## src/rtl/pb_bus_pkg.sv

```systemverilog
// Shared types and elaboration-time helpers for the peripheral-bus sequencer.
package pb_bus_pkg;

  typedef enum logic [1:0] {
    OP_WRITE = 2'b00,
    OP_READ  = 2'b01,
    OP_TEST  = 2'b10,
    OP_BCAST = 2'b11
  } pb_op_t;

  typedef enum logic [2:0] {
    S_IDLE,
    S_PRE,
    S_ADDR,
    S_SETUP,
    S_STROBE,
    S_HOLD,
    S_NEXT,
    S_DONE
  } pb_seq_state_t;

  // Bus strobes are active low.
  localparam logic ENABLE  = 1'b0;
  localparam logic DISABLE = 1'b1;

  function automatic int unsigned ns_to_cycles(input longint unsigned ns,
                                               input longint unsigned freq);
    longint unsigned num;
    num = ns * freq + 64'd999_999_999;
    return 32'(num / 64'd1_000_000_000);
  endfunction

  function automatic int unsigned at_least_one(input int unsigned cyc);
    return (cyc == 0) ? 1 : cyc;
  endfunction

endpackage

```

## src/rtl/pb_phase_timer.sv

```systemverilog
// Loadable down-counter shared by all timed bus phases; done while count is zero.
module pb_phase_timer #(
  parameter int unsigned WIDTH = 4
) (
  input  logic             clock,
  input  logic             reset,
  input  logic             load,
  input  logic [WIDTH-1:0] load_value,
  output logic             done
);

  logic [WIDTH-1:0] count;

  always_ff @(posedge clock or posedge reset) begin
    if (reset)              count <= '0;
    else if (load)          count <= load_value;
    else if (count != '0)   count <= count - 1'b1;
  end

  assign done = (count == '0);

endmodule

```

## src/rtl/pb_bus_sequencer.sv

```systemverilog
// Walks a board mask in ascending order, running one timed bus slot per board,
// and returns all sampled read lanes in a single response.
module pb_bus_sequencer
  import pb_bus_pkg::*;
#(
  parameter int unsigned CLOCK_FREQUENCY = 27000000,
  parameter int unsigned NUM_BOARDS      = 4,
  parameter int unsigned DATA_WIDTH      = 8,
  parameter int unsigned ADDR_WIDTH      = 3,
  parameter int unsigned PRE_DELAY_NS    = 0,
  parameter int unsigned SETUP_NS        = 750,
  parameter int unsigned STROBE_NS       = 750,
  parameter int unsigned HOLD_NS         = 100
) (
  input  logic                             clock,
  input  logic                             reset,
  input  logic                             cmd_valid,
  output logic                             cmd_ready,
  input  logic [1:0]                       cmd_op,
  input  logic [ADDR_WIDTH-1:0]            cmd_addr,
  input  logic [NUM_BOARDS-1:0]            cmd_mask,
  input  logic [NUM_BOARDS*DATA_WIDTH-1:0] cmd_wdata,
  output logic                             rsp_valid,
  output logic [NUM_BOARDS*DATA_WIDTH-1:0] rsp_data,
  output logic [$clog2(NUM_BOARDS+1)-1:0]  rsp_count,
  output logic                             busy,
  output logic [NUM_BOARDS-1:0]            board_sel,
  output logic [ADDR_WIDTH-1:0]            addr_port,
  output logic                             test_addr,
  output logic                             pb_rd_n,
  output logic                             pb_wr_n,
  output logic [DATA_WIDTH-1:0]            data_out,
  input  logic [DATA_WIDTH-1:0]            data_in,
  output logic                             data_oe
);

  localparam int unsigned PRE_CYC    = ns_to_cycles(PRE_DELAY_NS, CLOCK_FREQUENCY);
  localparam int unsigned SETUP_CYC  = at_least_one(ns_to_cycles(SETUP_NS, CLOCK_FREQUENCY));
  localparam int unsigned STROBE_CYC = at_least_one(ns_to_cycles(STROBE_NS, CLOCK_FREQUENCY));
  localparam int unsigned HOLD_CYC   = at_least_one(ns_to_cycles(HOLD_NS, CLOCK_FREQUENCY));
  localparam int unsigned MAX_A      = (SETUP_CYC > STROBE_CYC) ? SETUP_CYC : STROBE_CYC;
  localparam int unsigned MAX_B      = (HOLD_CYC > PRE_CYC) ? HOLD_CYC : PRE_CYC;
  localparam int unsigned MAX_CYC    = (MAX_A > MAX_B) ? MAX_A : MAX_B;
  localparam int unsigned TW         = (MAX_CYC > 1) ? $clog2(MAX_CYC) : 1;
  localparam int unsigned IDXW       = (NUM_BOARDS > 1) ? $clog2(NUM_BOARDS) : 1;
  localparam int unsigned CW         = $clog2(NUM_BOARDS + 1);
  localparam int unsigned PRE_LOAD   = (PRE_CYC > 0) ? PRE_CYC - 1 : 0;

  pb_seq_state_t state, state_next;
  pb_op_t                          op_q;
  logic [ADDR_WIDTH-1:0]           addr_q;
  logic [NUM_BOARDS-1:0]           mask_q, pending, pending_rest, cur_onehot;
  logic [NUM_BOARDS*DATA_WIDTH-1:0] wdata_q;
  logic [IDXW-1:0]                 cur;
  logic                            cur_found;
  logic [CW-1:0]                   mask_pop;
  logic [DATA_WIDTH-1:0]           lane_data;
  logic                            accept, in_slot, is_write, is_read;
  logic                            tmr_load, tmr_done;
  logic [TW-1:0]                   tmr_value;

  pb_phase_timer #(.WIDTH(TW)) u_timer (
    .clock      (clock),
    .reset      (reset),
    .load       (tmr_load),
    .load_value (tmr_value),
    .done       (tmr_done)
  );

  assign accept = cmd_valid && cmd_ready;

  // Current board is always the lowest bit still pending; it is retired in NEXT.
  always_comb begin
    cur       = '0;
    cur_found = 1'b0;
    for (int unsigned i = 0; i < NUM_BOARDS; i++) begin
      if (pending[i] && !cur_found) begin
        cur       = IDXW'(i);
        cur_found = 1'b1;
      end
    end
    cur_onehot   = NUM_BOARDS'(1) << cur;
    pending_rest = pending & ~cur_onehot;
  end

  always_comb begin
    mask_pop = '0;
    for (int unsigned i = 0; i < NUM_BOARDS; i++) mask_pop = mask_pop + CW'(cmd_mask[i]);
  end

  always_ff @(posedge clock or posedge reset) begin
    if (reset) state <= S_IDLE;
    else       state <= state_next;
  end

  always_comb begin
    state_next = state;
    tmr_load   = 1'b0;
    tmr_value  = '0;
    case (state)
      S_IDLE: begin
        if (accept) begin
          if (cmd_mask == '0) begin
            state_next = S_DONE;
          end else if (PRE_CYC > 0) begin
            state_next = S_PRE;
            tmr_load   = 1'b1;
            tmr_value  = TW'(PRE_LOAD);
          end else begin
            state_next = S_ADDR;
          end
        end
      end
      S_PRE:    if (tmr_done) state_next = S_ADDR;
      S_ADDR: begin
        state_next = S_SETUP;
        tmr_load   = 1'b1;
        tmr_value  = TW'(SETUP_CYC - 1);
      end
      S_SETUP: if (tmr_done) begin
        state_next = S_STROBE;
        tmr_load   = 1'b1;
        tmr_value  = TW'(STROBE_CYC - 1);
      end
      S_STROBE: if (tmr_done) begin
        state_next = S_HOLD;
        tmr_load   = 1'b1;
        tmr_value  = TW'(HOLD_CYC - 1);
      end
      S_HOLD:   if (tmr_done) state_next = S_NEXT;
      S_NEXT:   state_next = (op_q != OP_BCAST && pending_rest != '0) ? S_ADDR : S_DONE;
      S_DONE:   state_next = S_IDLE;
      default:  state_next = S_IDLE;
    endcase
  end

  always_ff @(posedge clock or posedge reset) begin
    if (reset) begin
      op_q      <= OP_WRITE;
      addr_q    <= '0;
      mask_q    <= '0;
      wdata_q   <= '0;
      pending   <= '0;
      rsp_data  <= '0;
      rsp_count <= '0;
    end else begin
      if (accept) begin
        op_q      <= pb_op_t'(cmd_op);
        addr_q    <= cmd_addr;
        mask_q    <= cmd_mask;
        wdata_q   <= cmd_wdata;
        pending   <= cmd_mask;
        rsp_data  <= '0;
        rsp_count <= (pb_op_t'(cmd_op) == OP_BCAST && cmd_mask != '0) ? CW'(1) : mask_pop;
      end
      if (state == S_STROBE && tmr_done && is_read)
        rsp_data[int'(cur)*DATA_WIDTH +: DATA_WIDTH] <= data_in;
      if (state == S_NEXT) pending <= pending_rest;
    end
  end

  assign in_slot  = (state == S_ADDR) || (state == S_SETUP) ||
                    (state == S_STROBE) || (state == S_HOLD);
  assign is_write = (op_q == OP_WRITE) || (op_q == OP_BCAST);
  assign is_read  = (op_q == OP_READ) || (op_q == OP_TEST);

  // Address and write data stay stable through NEXT; only select and drive drop.
  always_comb begin
    lane_data = (op_q == OP_BCAST) ? wdata_q[DATA_WIDTH-1:0]
                                   : wdata_q[int'(cur)*DATA_WIDTH +: DATA_WIDTH];
    cmd_ready = (state == S_IDLE);
    busy      = (state != S_IDLE) && (state != S_DONE);
    rsp_valid = (state == S_DONE);
    board_sel = in_slot ? ((op_q == OP_BCAST) ? mask_q : cur_onehot) : '0;
    addr_port = (in_slot || state == S_NEXT) ? addr_q : '0;
    test_addr = in_slot && (op_q == OP_TEST);
    pb_wr_n   = (state == S_STROBE && (is_write || op_q == OP_TEST)) ? ENABLE : DISABLE;
    pb_rd_n   = (state == S_STROBE && is_read) ? ENABLE : DISABLE;
    data_out  = ((in_slot || state == S_NEXT) && is_write) ? lane_data : '0;
    data_oe   = in_slot && is_write;
  end

endmodule

```

## config.mk

```make
export PLATFORM = ihp-sg13g2
export DESIGN_NAME = pb_bus_sequencer
export DESIGN_NICKNAME = d
export VERILOG_FILES = /design/src/rtl/pb_bus_pkg.sv /design/src/rtl/pb_phase_timer.sv /design/src/rtl/pb_bus_sequencer.sv
export SDC_FILE = /design/constraint.sdc
export NUM_CORES = 1
export LEC_CHECK = 0
export ABC_AREA = 0
export BUFFER_PORTS_ARGS = -buffer_cell sg13g2_buf_4
export CAP_MARGIN = 10
export CORE_ASPECT_RATIO = 2
export CORE_UTILIZATION = 55
export DETAILED_ROUTE_END_ITERATION = 8
export PLACE_DENSITY = 0.82
export SETUP_SLACK_MARGIN = 0.3
export SLEW_MARGIN = 0
export SYNTH_ARGS = -nofsm -noshare
export SYNTH_HDL_FRONTEND = slang
export SYNTH_SLANG_ARGS = --single-unit
```

## constraint.sdc

```tcl
create_clock -name clock -period 2.24 [get_ports clock]
set_input_delay 0.336 -clock clock [delete_from_list [all_inputs] [get_ports clock]]
set_output_delay 0.336 -clock clock [all_outputs]
set_load 0.1 [all_outputs]
```

Word level (Yosys, flattened, before mapping)
Index checks and enable logic that the tools add are counted.
{"block": "totals", "register_bits": 88, "latchBits": 0, "ram_bits": 0, "mem_bits_ro": 0, "in_bits": 52, "out_inout_bits": 57, "elab_cells": 108, "mem_count": 0}
{"block": "op_classes", "addsub": 5, "n_mul": 0, "div": 0, "n_lt_le_gt_ge": 0, "n_eq_ne": 18, "shift": 4, "n_mux": 34, "bitwise": 2, "n_reduce_logical": 36}
{"cell": "two-way mux 32 bit", "count": 2}
{"cell": "negation 5 -> 34 bit", "count": 1}
{"cell": "variable shift 8 x 34 -> 32 bit, first input constant", "count": 1}
{"cell": "indexed part select 8 x 34 -> 32 bit", "count": 1}
{"cell": "bitwise mux 32 bit", "count": 1}
{"cell": "indexed part select 32 x 6 -> 8 bit", "count": 1}
{"cell": "two-way mux 3 bit", "count": 9}
{"cell": "one-hot mux 3 bit (8 select lines)", "count": 1}
{"cell": "two-way mux 4 bit", "count": 4}
{"cell": "two-way mux 8 bit", "count": 2}
{"cell": "two-way mux 5 bit", "count": 3}
{"cell": "one-hot mux 5 bit (3 select lines)", "count": 1}
{"cell": "logical AND 1 bit", "count": 14}
{"cell": "equality test 3 bit, second input constant", "count": 4}
{"cell": "inequality test 2 bit, second input constant", "count": 5}
{"cell": "nonzero test 4 bit", "count": 2}
{"cell": "logical OR 1 bit", "count": 7}
{"cell": "two-way mux 1 bit", "count": 7}
{"cell": "equality test 2 bit, second input constant", "count": 3}
{"cell": "equality test 3 x 2 -> 1 bit, second input constant", "count": 2}
{"cell": "two-way mux 2 bit", "count": 3}
{"cell": "zero test 5 bit", "count": 1}
{"cell": "AND reduction 5 bit", "count": 1}
{"cell": "nonzero test 5 bit", "count": 1}
{"cell": "other kinds (19)", "count": 22}

Longest topological paths before layout
Gate-level depths: netlist of the first run.
{"block": "depth", "ltp_word": 17, "mapped_depth": 8, "depth_no_buf": 5}

By module
From an unflattened synthesis of the first run, not the netlist that was laid out.
{"block": "hier_totals", "hier_cells": 430, "hier_area_um2": 7818.1}
{"mod": "pb_bus_sequencer", "instances": 1, "cells_per_inst": 403, "area_per_inst_um2": 7346.4, "seq_area_each_um2": 4066.1}
{"mod": "pb_phase_timer", "instances": 1, "cells_per_inst": 27, "area_per_inst_um2": 471.7, "seq_area_each_um2": 244.9}

Worst setup path after synthesis of the first run
Ideal clock, no wire load.
{"block": "synth_path", "path_kind": "reg2out", "start": "register pending[3]", "end": "output port data_out[0]", "arrival_ns": 1.782, "t_required_ns": 1.904, "slack_ns": 0.122, "stages_incl_launch_ff": 7, "n_path_buf": 2, "path_cell_list": "dfrbpq_1 > buf_1 > nand2b_1 > a21oi_1 > buf_1 > mux2_1 > a221oi_1"}
{"block": "synth_via", "elab_chain_len": 5}
{"element": "start, declared", "line_no": "pb_bus_sequencer.sv:52", "source": "logic [NUM_BOARDS-1:0] mask_q, pending, pending_rest, cur_onehot;"}
{"element": "start signal, assigned", "line_no": "pb_bus_sequencer.sv:152", "source": "pending <= cmd_mask;"}
{"element": "start signal, assigned", "line_no": "pb_bus_sequencer.sv:158", "source": "if (state == S_NEXT) pending <= pending_rest;"}
{"element": "logical AND 1 bit", "line_no": "pb_bus_sequencer.sv:77", "source": "if (pending[i] && !cur_found) begin"}
{"element": "two-way mux 2 bit", "line_no": "pb_bus_sequencer.sv:77"}
{"element": "indexed part select 32 x 6 -> 8 bit", "line_no": "pb_bus_sequencer.sv:170", "source": ": wdata_q[int'(cur)*DATA_WIDTH +: DATA_WIDTH];"}
{"element": "two-way mux 8 bit", "line_no": "pb_bus_sequencer.sv:169", "source": "lane_data = (op_q == OP_BCAST) ? wdata_q[DATA_WIDTH-1:0]"}
{"element": "two-way mux 8 bit", "line_no": "pb_bus_sequencer.sv:179", "source": "data_out = ((in_slot || state == S_NEXT) && is_write) ? lane_data : '0;"}
{"element": "end, declared", "line_no": "pb_bus_sequencer.sv:32", "source": "output logic [DATA_WIDTH-1:0] data_out,"}
Every way passes these cells.

Final worst setup path of the first run
{"block": "layout_path", "start": "register op_q[0]", "end": "output port data_out[1]"}
{"block": "layout_via", "elab_chain_len": 4, "elab_cells_between_ends": 6}
{"element": "start, declared", "line_no": "pb_bus_sequencer.sv:50", "source": "pb_op_t op_q;"}
{"element": "start signal, assigned", "line_no": "pb_bus_sequencer.sv:148", "source": "op_q <= pb_op_t'(cmd_op);"}
{"element": "equality test 2 bit / zero test 2 bit (equally long branches)", "line_no": "pb_bus_sequencer.sv:164, pb_bus_sequencer.sv:169"}
{"element": "logical OR 1 bit", "line_no": "pb_bus_sequencer.sv:164", "source": "assign is_write = (op_q == OP_WRITE) || (op_q == OP_BCAST);"}
{"element": "logical AND 1 bit", "line_no": "pb_bus_sequencer.sv:179"}
{"element": "two-way mux 8 bit *", "line_no": "pb_bus_sequencer.sv:179"}
Mark *: on every way between the ends. The rest lies on a longest branch, timed or not.

==> results of run 1 <==
==> cell type report <==
cell class / instances / area (um2)
sequential: 88 / 4310
clock inverter: 8 / 43.5
fill: 604 / 3830
multi-input combinational: 277 / 3110
inverter: 33 / 183
timing repair buffer: 149 / 1900
clock buffer: 17 / 749
==> metal layers <==
layer   vias to the layer above  global-route usage (%)  wire [um]
Metal5                        -                       0          0
Metal4                        0                   0.594        798
Metal3                      111                    12.7       6540
Metal2                     1701                    26.9       9720
Metal1                     1810                       -          -
==> layout by cell type, fill, tap and decap left out, types with 2 or more instances in the layout <==
master    count
nand2b_1      5
xnor2_1       2
buf_4       108
o21ai_1      50
nand2_1      37
nor4_1        2
nor3_2        4
nor2_2        2
nor2_1       15
and2_1       42
inv_1        39
a221oi_1     11
nor3_1        8
nand3b_1      3
nor2b_1       2
xor2_1        2
a21oi_1       9
nand3_1       4
dfrbpq_1     88
inv_2         2
buf_16       16
nand4_1       2
a22oi_1       4
mux2_1       53
a21o_1        8
or2_1         3
buf_8         3
and3_1        2
buf_1        38
==> report_power, final <==
part           switching [W]  internal, W
registers           0.000211      0.00293
logic                0.00202     0.000976
clock network       0.000475      0.00108
==> sequential cells by signal, indices dropped and copies added (netlist names) <==
signal / flops
mask_q: 4
wdata_q: 32
pending: 4
state: 3
rsp_count: 3
rsp_data: 32
addr_q: 3
u_timer.count: 5
op_q: 2
==> cell families (layout without fill, tap and decap cells) <==
| family | count (synthesis) | count (layout) | share of synthesized area (%) |
|---|---|---|---|
| simple gates | 137 | 137 | 15.4 |
| flops | 88 | 88 | 53.6 |
| compound gates | 83 | 83 | 10.6 |
| buf+inv | 68 | 207 | 7.72 |
| mux | 53 | 53 | 12.0 |
| xor+xnor | 4 | 4 | 0.722 |
==> what timing repair did <==
item	in CTS	in global routing
pin swaps	0	2
setup endpoints to repair	8	8
setup buffers	0	2
gates resized for setup	1	3
endpoints found under the hold margin	0	0
==> worst max-delay path, delay by kind of cell (launching register included) <==
family	cells	cell delay [ns]
compound gates	1	0.26
simple gates	2	0.33
flops	1	0.23
buf+inv	2	0.34
==> worst max-delay path by stage <==
stage	startpoint	to	slack, ns	cells after the start
after global placement	pending[3]	data_out[7]	0.61	5
after global routing	state[1]	board_sel[2]	0.30	5
after detailed placement	pending[3]	data_out[1]	0.51	5
after CTS	pending[2]	data_out[1]	0.31	7
final	op_q[0]	data_out[1]	0.45	5
after floorplan	pending[2]	data_out[0]	0.25	6
==> metrics by stage <==
stage,power [W],area [um2],instances,hold slack [ns]
2_1_floorplan,0.00534,8070,433,0.263
3_3_place_gp,0.00601,9450,545,0.273
3_5_place_dp,0.00608,9450,545,0.285
4_1_cts,0.00766,10300,570,0.184
5_1_grt,0.00798,10300,572,0.187
6_report,0.00769,10300,572,0.208
==> key figures, run 1 <==
Clock network
  • H-tree level count: 4
  • Cts hold-fix bufs: 0
  • Clock root cell: buf_8
  • Maximum count of clock buffers along a single path: 2
  • Clock tree from TritonCTS: built
  • Number of buffers created by CTS: 17
  • Clock-pin slew of the registers on the worst-case setup and hold paths: 0.03 ns
  • Clock net sink count: 88
  • Later-pin clock latency in the skew report: 0.29 ns

Timing
  • Final setup fails: 0
  • Transition at the pin with the smallest max-transition slack: 0.516 ns
  • Tmin final: 1.79 ns
  • Setup clock skew after layout: 0.00454 ns
  • Worst setup margin: 0.450 ns
  • Setup TNS after final layout: 0 ns
  • Top achievable clock speed: 559 MHz
  • RSZ-0062 raised after global routing: false
  • Total count of max-transition violations in the final report: 0
  • Final worst-path cycle share: 79.9%
  • Pins over their fanout limit: 1
  • Max-slew headroom at the worst pin: 79.4%
  • Final hold violation count: 0

Route
  • Total DRC errors in the routed layout: 0
  • Total via count after detailed routing: 3622
  • Post-detailed-route count of antenna-violating nets: 0
  • Wire length per cell after detailed routing: 29.8 um
  • Final wirelength: 17100 um
  • First-pass DRT Iterations: 4
  • Per-cell via count in the routed design: 6.33
  • Starting DRT DRC Count: 279

Flow run
  • Number of max-capacitance violations reported: 0

Worst setup path
  • Startpoint class of the critical path: flop
  • Crit-path max cell delay: 0.26 ns
  • Cell with the biggest individual delay on the critical path: a221oi_1
  • Crit-path cells: nand2_1, and2_1, buf_1, a221oi_1, buf_8
  • Required time reported for the critical path endpoint: 1.90 ns
  • Maximum fanout encountered on the critical timing path: 8
  • Number of cells traversed by the worst register-to-register path: 7
  • Worst reg2reg path endpoint: wdata_q[23]
  • Classification of the worst setup path: flop to output pin
  • Register-to-register setup slack: 0.69 ns
  • Critical path capture point type: output pin
  • Worst r2r src: state[2]
  • Data arrival, critical path: 1.45 ns

Yosys
  • Count of yosys warnings during synthesis: 1
  • Post-synth top cells: dfrbpq_1 (88), mux2_1 (53), o21ai_1 (50)
  • Cell area after technology mapping: 0.00804 mm2
  • Flop and latch count out of synthesis: 88
  • Most repeated cell in the gate-level netlist after synthesis: dfrbpq_1
  • Post-Synthesis Cells: 433
  • Synth cell types: 35
  • Syn avg cell area: 18.6 um2
  • Most used DFF post-synth: dfrbpq_1
  • Sequential share of the synthesized area: 53.6%
  • Top cell type's share of synthesized area: 53.6%
  • Leading cell types by total area after synthesis: dfrbpq_1 (54%), mux2_1 (12%), o21ai_1 (5.6%)
  • Library cell occupying the most area in the post-synthesis netlist: dfrbpq_1
  • Mapped Nets: 485

Min path
  • Endpoint, Worst Hold: wdata_q[21]
  • Class of the most critical hold timing path: input port to flop
  • Startpoint of the tightest hold check path: cmd_wdata[21]
  • Number of stages on the worst hold path: 3

Global routing
  • Overflow left after global routing: 0
  • Wire length of the first global-routing pass: 26100 um
  • Aggregate global-route resource usage: 9.66%
  • Number of global-route vias before repair: 3656
  • Largest net degree at the start of global routing: 17
  • Antenna violations before repair: 0

Placed design
  • DP Wirelength: 13300 um
  • Routability cong.: 0.504
  • DP Worst Slack: 0.507 ns
  • Count of input and output buffers: 108

Floorplan
  • Die boundary height: 206 um
  • Die Outline Area: 0.0248 mm2
  • Cell Rows: 44
  • Number of well-tap cells placed: 0
  • Overall die width: 120 um
  • Core footprint: 0.0141 mm2
  • Starting density of the core: 56.9%
  • I/O pin count: 109

Power and ir drop
  • Pwr Density: 747 mW/mm2
  • Leakage power summed over all cells: 332 nW
  • Largest vdd supply drop: 8110 uV

Status
  • Run status: complete, but fails checks
  • Violations in the final reports: fanout limit

Finish
  • Share of the core filled with cells: 72.9%
  • Final antenna diode count: 0
  • Layout cell share with drive strength beyond 1: 24.7%
  • Nets: 618
  • Signed area change from the synthesized netlist to the final layout: 28.1%
Power figures use the tool's default switching activity.
==> inputs of run 2 (changes only) <==
--- a/config.mk
+++ b/config.mk
@@ -5,13 +5,13 @@
 export SDC_FILE = /design/constraint.sdc
 export NUM_CORES = 1
 export LEC_CHECK = 0
-export ABC_AREA = 0
+export ABC_AREA = 1
 export BUFFER_PORTS_ARGS = -buffer_cell sg13g2_buf_4
 export CAP_MARGIN = 10
 export CORE_ASPECT_RATIO = 2
 export CORE_UTILIZATION = 55
 export DETAILED_ROUTE_END_ITERATION = 8
-export PLACE_DENSITY = 0.82
+export PLACE_DENSITY = 0.83
 export SETUP_SLACK_MARGIN = 0.3
 export SLEW_MARGIN = 0
 export SYNTH_ARGS = -nofsm -noshare
==> constraint.sdc (replaced) <==
create_clock -name clock -period 1.7 [get_ports clock]
set_input_delay 0.255 -clock clock [delete_from_list [all_inputs] [get_ports clock]]
set_output_delay 0.255 -clock clock [all_outputs]
set_load 0.1 [all_outputs]
==> key figures, run 2 <==
Status
  • Run status: complete, but fails checks
  • Violations in the final reports: fanout limit, setup timing

Finish
  • Commonest non-fill, non-tap cell in the layout: nand2_1
  • Layout cell share with drive strength beyond 1: 34.0% (+9.3 points)
  • Final antenna diode count: 0 (unchanged)
  • Largest regs: rsp_data (32), wdata_q (32), u_timer.count (5)
  • Storage element area: 0.00432 mm2 (+0.25%)
  • Nets: 764 (+24%)
  • Total of fill cells in the finished design: 473 (-22%)
  • Cell area after layout: 0.0115 mm2 (+11%)
  • Signed area change from the synthesized netlist to the final layout: 44.8%
  • Most used cells in the layout excluding fill and tap cells: nand2_1 (101), buf_4 (95), dfrbpq_1 (82)
  • Area of the multi-input gates: 0.00333 mm2 (+7.0%)

Timing
  • Top achievable clock speed: 566 MHz
  • Setup TNS after final layout: -0.0788 ns (-0.0788 ns)
  • Total count of max-transition violations in the final report: 0 (unchanged)
  • Final setup fails: 3 (+3)
  • Max-slew headroom at the worst pin: 88.2% (+8.8 points)
  • Final worst-path cycle share: 104%
  • RSZ-0062 raised after global routing: true
  • Final hold violation count: 0 (unchanged)
  • Pins over their fanout limit: 1 (unchanged)
  • Setup clock skew after layout: 0.00868 ns (+0.00414 ns)
  • Transition at the pin with the smallest max-transition slack: 0.296 ns (-0.220 ns)
  • Worst setup margin: -0.0660 ns (-0.516 ns)
  • Tmin final: 1.77 ns

Floorplan
  • Core footprint: 0.0141 mm2 (-0.56%)
  • Die boundary height: 205 um (-0.58%)
  • I/O pin count: 109 (unchanged)
  • Cell Rows: 44 (unchanged)
  • Overall die width: 120 um (-0.50%)
  • Number of well-tap cells placed: 0 (unchanged)
  • Die Outline Area: 0.0246 mm2 (-1.1%)
  • Starting density of the core: 56.4% (-0.48 points)

Worst setup path
  • Worst path buffer plus inverter count: 14 (+12)
  • Number of cells traversed by the worst register-to-register path: 21 (+14)
  • Register-to-register setup slack: -0.07 ns (-0.76 ns)
  • Instance count on the critical path: 21 (+16)
  • Crit-path max cell delay: 0.19 ns (-0.07 ns)
  • Maximum fanout encountered on the critical timing path: 3 (-5)
  • Worst r2r src: pending[1]
  • Critical path capture point type: flop
  • Worst reg2reg path endpoint: state[2]
  • Required time reported for the critical path endpoint: 1.87 ns (-0.03 ns)
  • Cell with the biggest individual delay on the critical path: dfrbpq_2
  • Crit-path cells: nor2_2, buf_1, buf_1, buf_2, buf_2, buf_2, buf_2, buf_2, buf_2, buf_2, buf_1, buf_2, buf_2, buf_2, buf_2, nor2_2, nor2_2, nand2_2, nand3_1, nand2_1, nand2_1
  • Dominant delay contributor by cell family on the critical path: buffers and inverters
  • Startpoint class of the critical path: flop
  • Data arrival, critical path: 1.94 ns (+0.49 ns)
  • Classification of the worst setup path: flop to flop
  • Most frequent cell on the critical path: buf_2

Route
  • Total via count after detailed routing: 4579 (+26%)
  • Per-cell via count in the routed design: 6.38 (+0.71%)
  • Post-detailed-route count of antenna-violating nets: 0 (unchanged)
  • Total DRC errors in the routed layout: 0 (unchanged)
  • Final wirelength: 22000 um (+29%)
  • First-pass DRT Iterations: 4 (unchanged)
  • Wire length per cell after detailed routing: 30.6 um (+2.5%)
  • Starting DRT DRC Count: 437 (+57%)

Yosys
  • Syn avg cell area: 15.8 um2 (-15%)
  • Sequential share of the synthesized area: 54.4% (+0.76 points)
  • Mux cell area share after synthesis: 6.18% (-5.8 points)
  • Post-Synthesis Cells: 501 (+16%)
  • Synthesized-area fraction occupied by ao, oa, aoi and oai cells: 6.57% (-4.0 points)
  • Cell area after technology mapping: 0.00793 mm2 (-1.4%)
  • Simple-gate portion of the synthesized area: 26.0% (+11 points)
  • Library cell occupying the most area in the post-synthesis netlist: dfrbpq_1
  • Mapped Nets: 553 (+14%)
  • Flop and latch count out of synthesis: 88 (unchanged)
  • Leading cell types by total area after synthesis: dfrbpq_1 (54%), nand2_1 (11%), mux2_1 (6.2%)
  • Main combinational cell family by area after synthesis: simple AND/OR/NAND/NOR gates
  • Count of yosys warnings during synthesis: 1 (unchanged)
  • Top cell type's share of synthesized area: 54.4% (+0.76 points)
  • Most used DFF post-synth: dfrbpq_1
  • Most repeated cell in the gate-level netlist after synthesis: nand2_1
  • Post-synth top cells: nand2_1 (118), dfrbpq_1 (88), nand3_1 (50)
  • Xor and xnor fraction of the mapped netlist area: 0.916% (+0.19 points)
  • Synth cell types: 24 (-31%)

Clock network
  • Clock-pin slew of the registers on the worst-case setup and hold paths: 0.03 ns (about the same)
  • Cts hold-fix bufs: 0 (unchanged)
  • Clock net sink count: 88 (unchanged)
  • Number of buffers created by CTS: 17 (unchanged)
  • Maximum count of clock buffers along a single path: 2 (unchanged)
  • Later-pin clock latency in the skew report: 0.29 ns (about the same)
  • Clock tree from TritonCTS: built
  • H-tree level count: 4 (unchanged)
  • Clock root cell: buf_8

Global routing
  • Aggregate global-route resource usage: 11.3% (+1.6 points)
  • Number of global-route vias before repair: 4140 (+13%)
  • Overflow left after global routing: 0 (unchanged)
  • Antenna violations before repair: 0 (unchanged)
  • Wire length of the first global-routing pass: 30100 um (+16%)
  • Largest net degree at the start of global routing: 17 (unchanged)

Power and ir drop
  • Leakage power summed over all cells: 286 nW (-14%)
  • Largest vdd supply drop: 5020 uV (-38%)
  • Pwr Density: 574 mW/mm2 (-23%)

Min path
  • Number of stages on the worst hold path: 3 (unchanged)
  • Endpoint, Worst Hold: rsp_data[19]
  • Startpoint of the tightest hold check path: data_in[3]
  • Class of the most critical hold timing path: input port to flop

Placed design
  • Routability cong.: 0.510 (+1.2%)
  • DP Worst Slack: 0.233 ns (-0.274 ns)
  • Placed Area: 0.00973 mm2 (+2.9%)
  • DP Wirelength: 14000 um (+5.1%)
  • Count of input and output buffers: 108 (unchanged)

Flow run
  • Number of max-capacitance violations reported: 0 (unchanged)
## run 2: report_power, final
| part | internal, W | switching [W] |
|---|---|---|
| sequential | 0.00296 | 0.0000642 |
| combinational | 0.000555 | 0.000924 |
| clock | 0.00142 | 0.000661 |
## run 2: worst min-delay path: cells and delay by family
| kind | cells | cell delay (ns) |
|---|---|---|
| simple gates | 2 | 0.07 |
| buf+inv | 1 | 0.06 |
## run 2: layout make-up
cell class | count | area share (%)
Sequential cell | 88 | 37.7
Multi-Input combinational cell | 342 | 29.0
Timing Repair Buffer | 211 | 23.5
Clock buffer | 17 | 6.53
Inverter | 52 | 2.88
Clock inverter | 8 | 0.379
## run 2: timing repair
| action | CTS | global route |
|---|---|---|
| hold endpoints to repair | 0 | 0 |
| resized for setup | 50 | 61 |
| pin swaps | 10 | 15 |
| setup buffers | 32 | 25 |
| setup endpoints to repair | 14 | 89 |
## run 2: cells by family after synthesis
| family | Yosys count |
|---|---|
| simple gates | 254 |
| compound gates | 56 |
| buf+inv | 71 |
| flops | 88 |
| mux | 27 |
| xor+xnor | 5 |
## run 2: worst max-delay path by stage
stage	endpoint	startpoint	slack, ns
after global placement	data_out[5]	state[2]	0.30
after detailed placement	data_out[5]	state[2]	0.23
after floorplan	addr_port[1]	state[2]	0.29
after CTS	data_out[6]	pending[0]	0.14
final	state[2]	pending[1]	-0.07
after global routing	state[2]	pending[1]	-0.11
## run 2: layer usage
| layer | vias to the layer above | global-route usage [%] | wire, um |
|---|---|---|---|
| Metal4 | 5 | 0.862 | 2130 |
| Metal1 | 2119 | - | - |
| Metal5 | - | 0 | 51 |
| Metal2 | 2161 | 33.5 | 12500 |
| Metal3 | 294 | 13.2 | 7310 |
## run 2: metrics by stage
step                power (W)  std cells  util (%)  hold slack (ns)
finish                0.00658        718      81.7            0.132
CTS                   0.00639        693      78.3            0.106
global placement      0.00417        636      69.2            0.284
global route          0.00676        718      81.7            0.112
floorplan             0.00384        501         -            0.278
detailed placement    0.00420        636      69.2            0.289
==> inputs of run 3 (changes only) <==
==> constraint.sdc (replaced) <==
create_clock -name clock -period 1.92 [get_ports clock]
set_input_delay 0.288 -clock clock [delete_from_list [all_inputs] [get_ports clock]]
set_output_delay 0.288 -clock clock [all_outputs]
set_load 0.1 [all_outputs]
==> key figures, run 3 (synthesized netlist as in run 2, its figures left out) <==
Finish
  • Signed area change from the synthesized netlist to the final layout: 37.0%
  • Most used cells in the layout excluding fill and tap cells: nand2_1 (109), buf_4 (98), dfrbpq_1 (83)
  • Final antenna diode count: 0 (unchanged)
  • Commonest non-fill, non-tap cell in the layout: nand2_1
  • Nets: 729 (-4.6%)
  • Layout cell share with drive strength beyond 1: 28.0% (-6.0 points)
  • Largest regs: rsp_data (32), wdata_q (32), u_timer.count (5)
  • Total of fill cells in the finished design: 578 (+22%)

Floorplan
  • Overall die width: 120 um (unchanged)
  • Die boundary height: 205 um (unchanged)
  • I/O pin count: 109 (unchanged)
  • Number of well-tap cells placed: 0 (unchanged)
  • Die Outline Area: 0.0246 mm2 (unchanged)
  • Core footprint: 0.0141 mm2 (unchanged)
  • Cell Rows: 44 (unchanged)
  • Starting density of the core: 56.4% (unchanged)

Clock network
  • Clock root cell: buf_8
  • H-tree level count: 4 (unchanged)
  • Clock-pin slew of the registers on the worst-case setup and hold paths: 0.03 ns (about the same)
  • Maximum count of clock buffers along a single path: 2 (unchanged)
  • Number of buffers created by CTS: 17 (unchanged)
  • Clock net sink count: 88 (unchanged)
  • Clock tree from TritonCTS: built
  • Later-pin clock latency in the skew report: 0.29 ns (about the same)

Placed design
  • Count of input and output buffers: 108 (unchanged)
  • DP Wirelength: 14000 um (about the same)
  • Routability cong.: 0.540 (+5.9%)

Timing
  • RSZ-0062 raised after global routing: true
  • Max-slew headroom at the worst pin: 89.3% (+1.1 points)
  • Worst-case hold slack: 0.162 ns (+0.0300 ns)
  • Final setup fails: 0 (-3)
  • Tmin final: 1.61 ns
  • Final hold violation count: 0 (unchanged)
  • Setup TNS after final layout: 0 ns (+0.0788 ns)
  • Setup clock skew after layout: 0.00534 ns (-0.00333 ns)
  • Total count of max-transition violations in the final report: 0 (unchanged)
  • Top achievable clock speed: 620 MHz
  • Pins over their fanout limit: 1 (unchanged)
  • Final worst-path cycle share: 83.9%
  • Transition at the pin with the smallest max-transition slack: 0.269 ns (-0.0273 ns)

Worst setup path
  • Required time reported for the critical path endpoint: 1.63 ns (-0.24 ns)
  • Critical path capture point type: output pin
  • Data arrival, critical path: 1.32 ns (-0.62 ns)
  • Startpoint class of the critical path: flop
  • Classification of the worst setup path: flop to output pin
  • Maximum fanout encountered on the critical timing path: 3 (unchanged)

Flow run
  • Number of max-capacitance violations reported: 0 (unchanged)

Global routing
  • Number of global-route vias before repair: 3952 (-4.5%)
  • Antenna violations before repair: 0 (unchanged)
  • Largest net degree at the start of global routing: 17 (unchanged)
  • Overflow left after global routing: 0 (unchanged)
  • Aggregate global-route resource usage: 10.2% (-1.1 points)
  • Wire length of the first global-routing pass: 27500 um (-8.8%)

Status
  • Violations in the final reports: fanout limit
  • Run status: complete, but fails checks

Route
  • Total via count after detailed routing: 4026 (-12%)
  • Post-detailed-route count of antenna-violating nets: 0 (unchanged)
  • Starting DRT DRC Count: 272 (-38%)
  • Per-cell via count in the routed design: 5.89 (-7.6%)
  • Wire length per cell after detailed routing: 26.2 um (-14%)
  • Total DRC errors in the routed layout: 0 (unchanged)
  • First-pass DRT Iterations: 4 (unchanged)
  • Final wirelength: 17900 um (-19%)

Power and ir drop
  • Leakage power summed over all cells: 297 nW (+4.0%)
  • Pwr Density: 517 mW/mm2 (-9.8%)
  • Largest vdd supply drop: 3820 uV (-24%)

Min path
  • Class of the most critical hold timing path: input port to flop
-- run 3: cell types whose count changed in the layout (fill, tap and decap cells not counted), sizes merged --
| cell | change |
|---|---|
| buf | -35 |
-- run 3: worst paths after layout --
check / start / to / slack, ns / cells past startpoint
setup / recovery: pending[0] / board_sel[3] / 0.31 / 8
hold / removal: cmd_wdata[9] / wdata_q[9] / 0.16 / 3
setup reg to reg: state[0] / state[2] / 0.37 / 19
hold reg to reg: rsp_data[28] / rsp_data[28] / 0.29 / 2
max in group asynchronous: reset / addr_q[2] / 1.09 / 4
min in group asynchronous: reset / rsp_data[1] / 0.26 / 2
-- run 3: layer usage --
layer   routed length [um]  global-route usage, %  share of wire, %
Metal2               10800                   30.0                61
Metal3                6210                   12.5                35
Metal4                 840                  0.356               4.7
Metal5                   0                      0                 0
-- run 3: where the power goes --
part | internal, W | total (W) | switching (W)
clock network | 0.00126 | 0.00183 | 0.000567
registers | 0.00262 | 0.00267 | 0.0000548
logic | 0.000390 | 0.00112 | 0.000730
-- run 3: cell type report --
cell class                 instances  area (um2)  area share [%]
sequential                        88        4320            39.8
multi-input combinational        342        3250            29.9
timing repair buffer             176        2180            20.1
clock buffer                      17         749            6.90
inverter                          52         316            2.91
clock inverter                     8        43.5           0.401
-- run 3: what timing repair did --
item                                    CTS  global route
cloned                                    0             0
pin swaps                                 4             7
hold buffers                              0             0
endpoints found under the setup margin   10            13
gates resized for setup                  20            21
setup buffers                            18             9
-- run 3: stage by stage --
step	utilization, %	area [um2]	total power [W]	setup slack (ns)	instances
2_1_floorplan	-	7990	0.00340	0.311	501
3_5_place_dp	68.9	9680	0.00371	0.269	631
5_1_grt	77.3	10900	0.00577	0.192	683
4_1_cts	76.1	10700	0.00558	0.291	674
6_report	77.3	10900	0.00562	0.308	683
3_3_place_gp	68.9	9680	0.00368	0.431	631
-- run 3: critical path, stage by stage, from the launching register on --
cell      delay [ns]
dfrbpq_2        0.19
nor2_2          0.09
nand3_1         0.14
buf_1           0.11
buf_2           0.09
buf_8           0.08
a21o_1          0.11
a21oi_2         0.10
buf_8           0.13
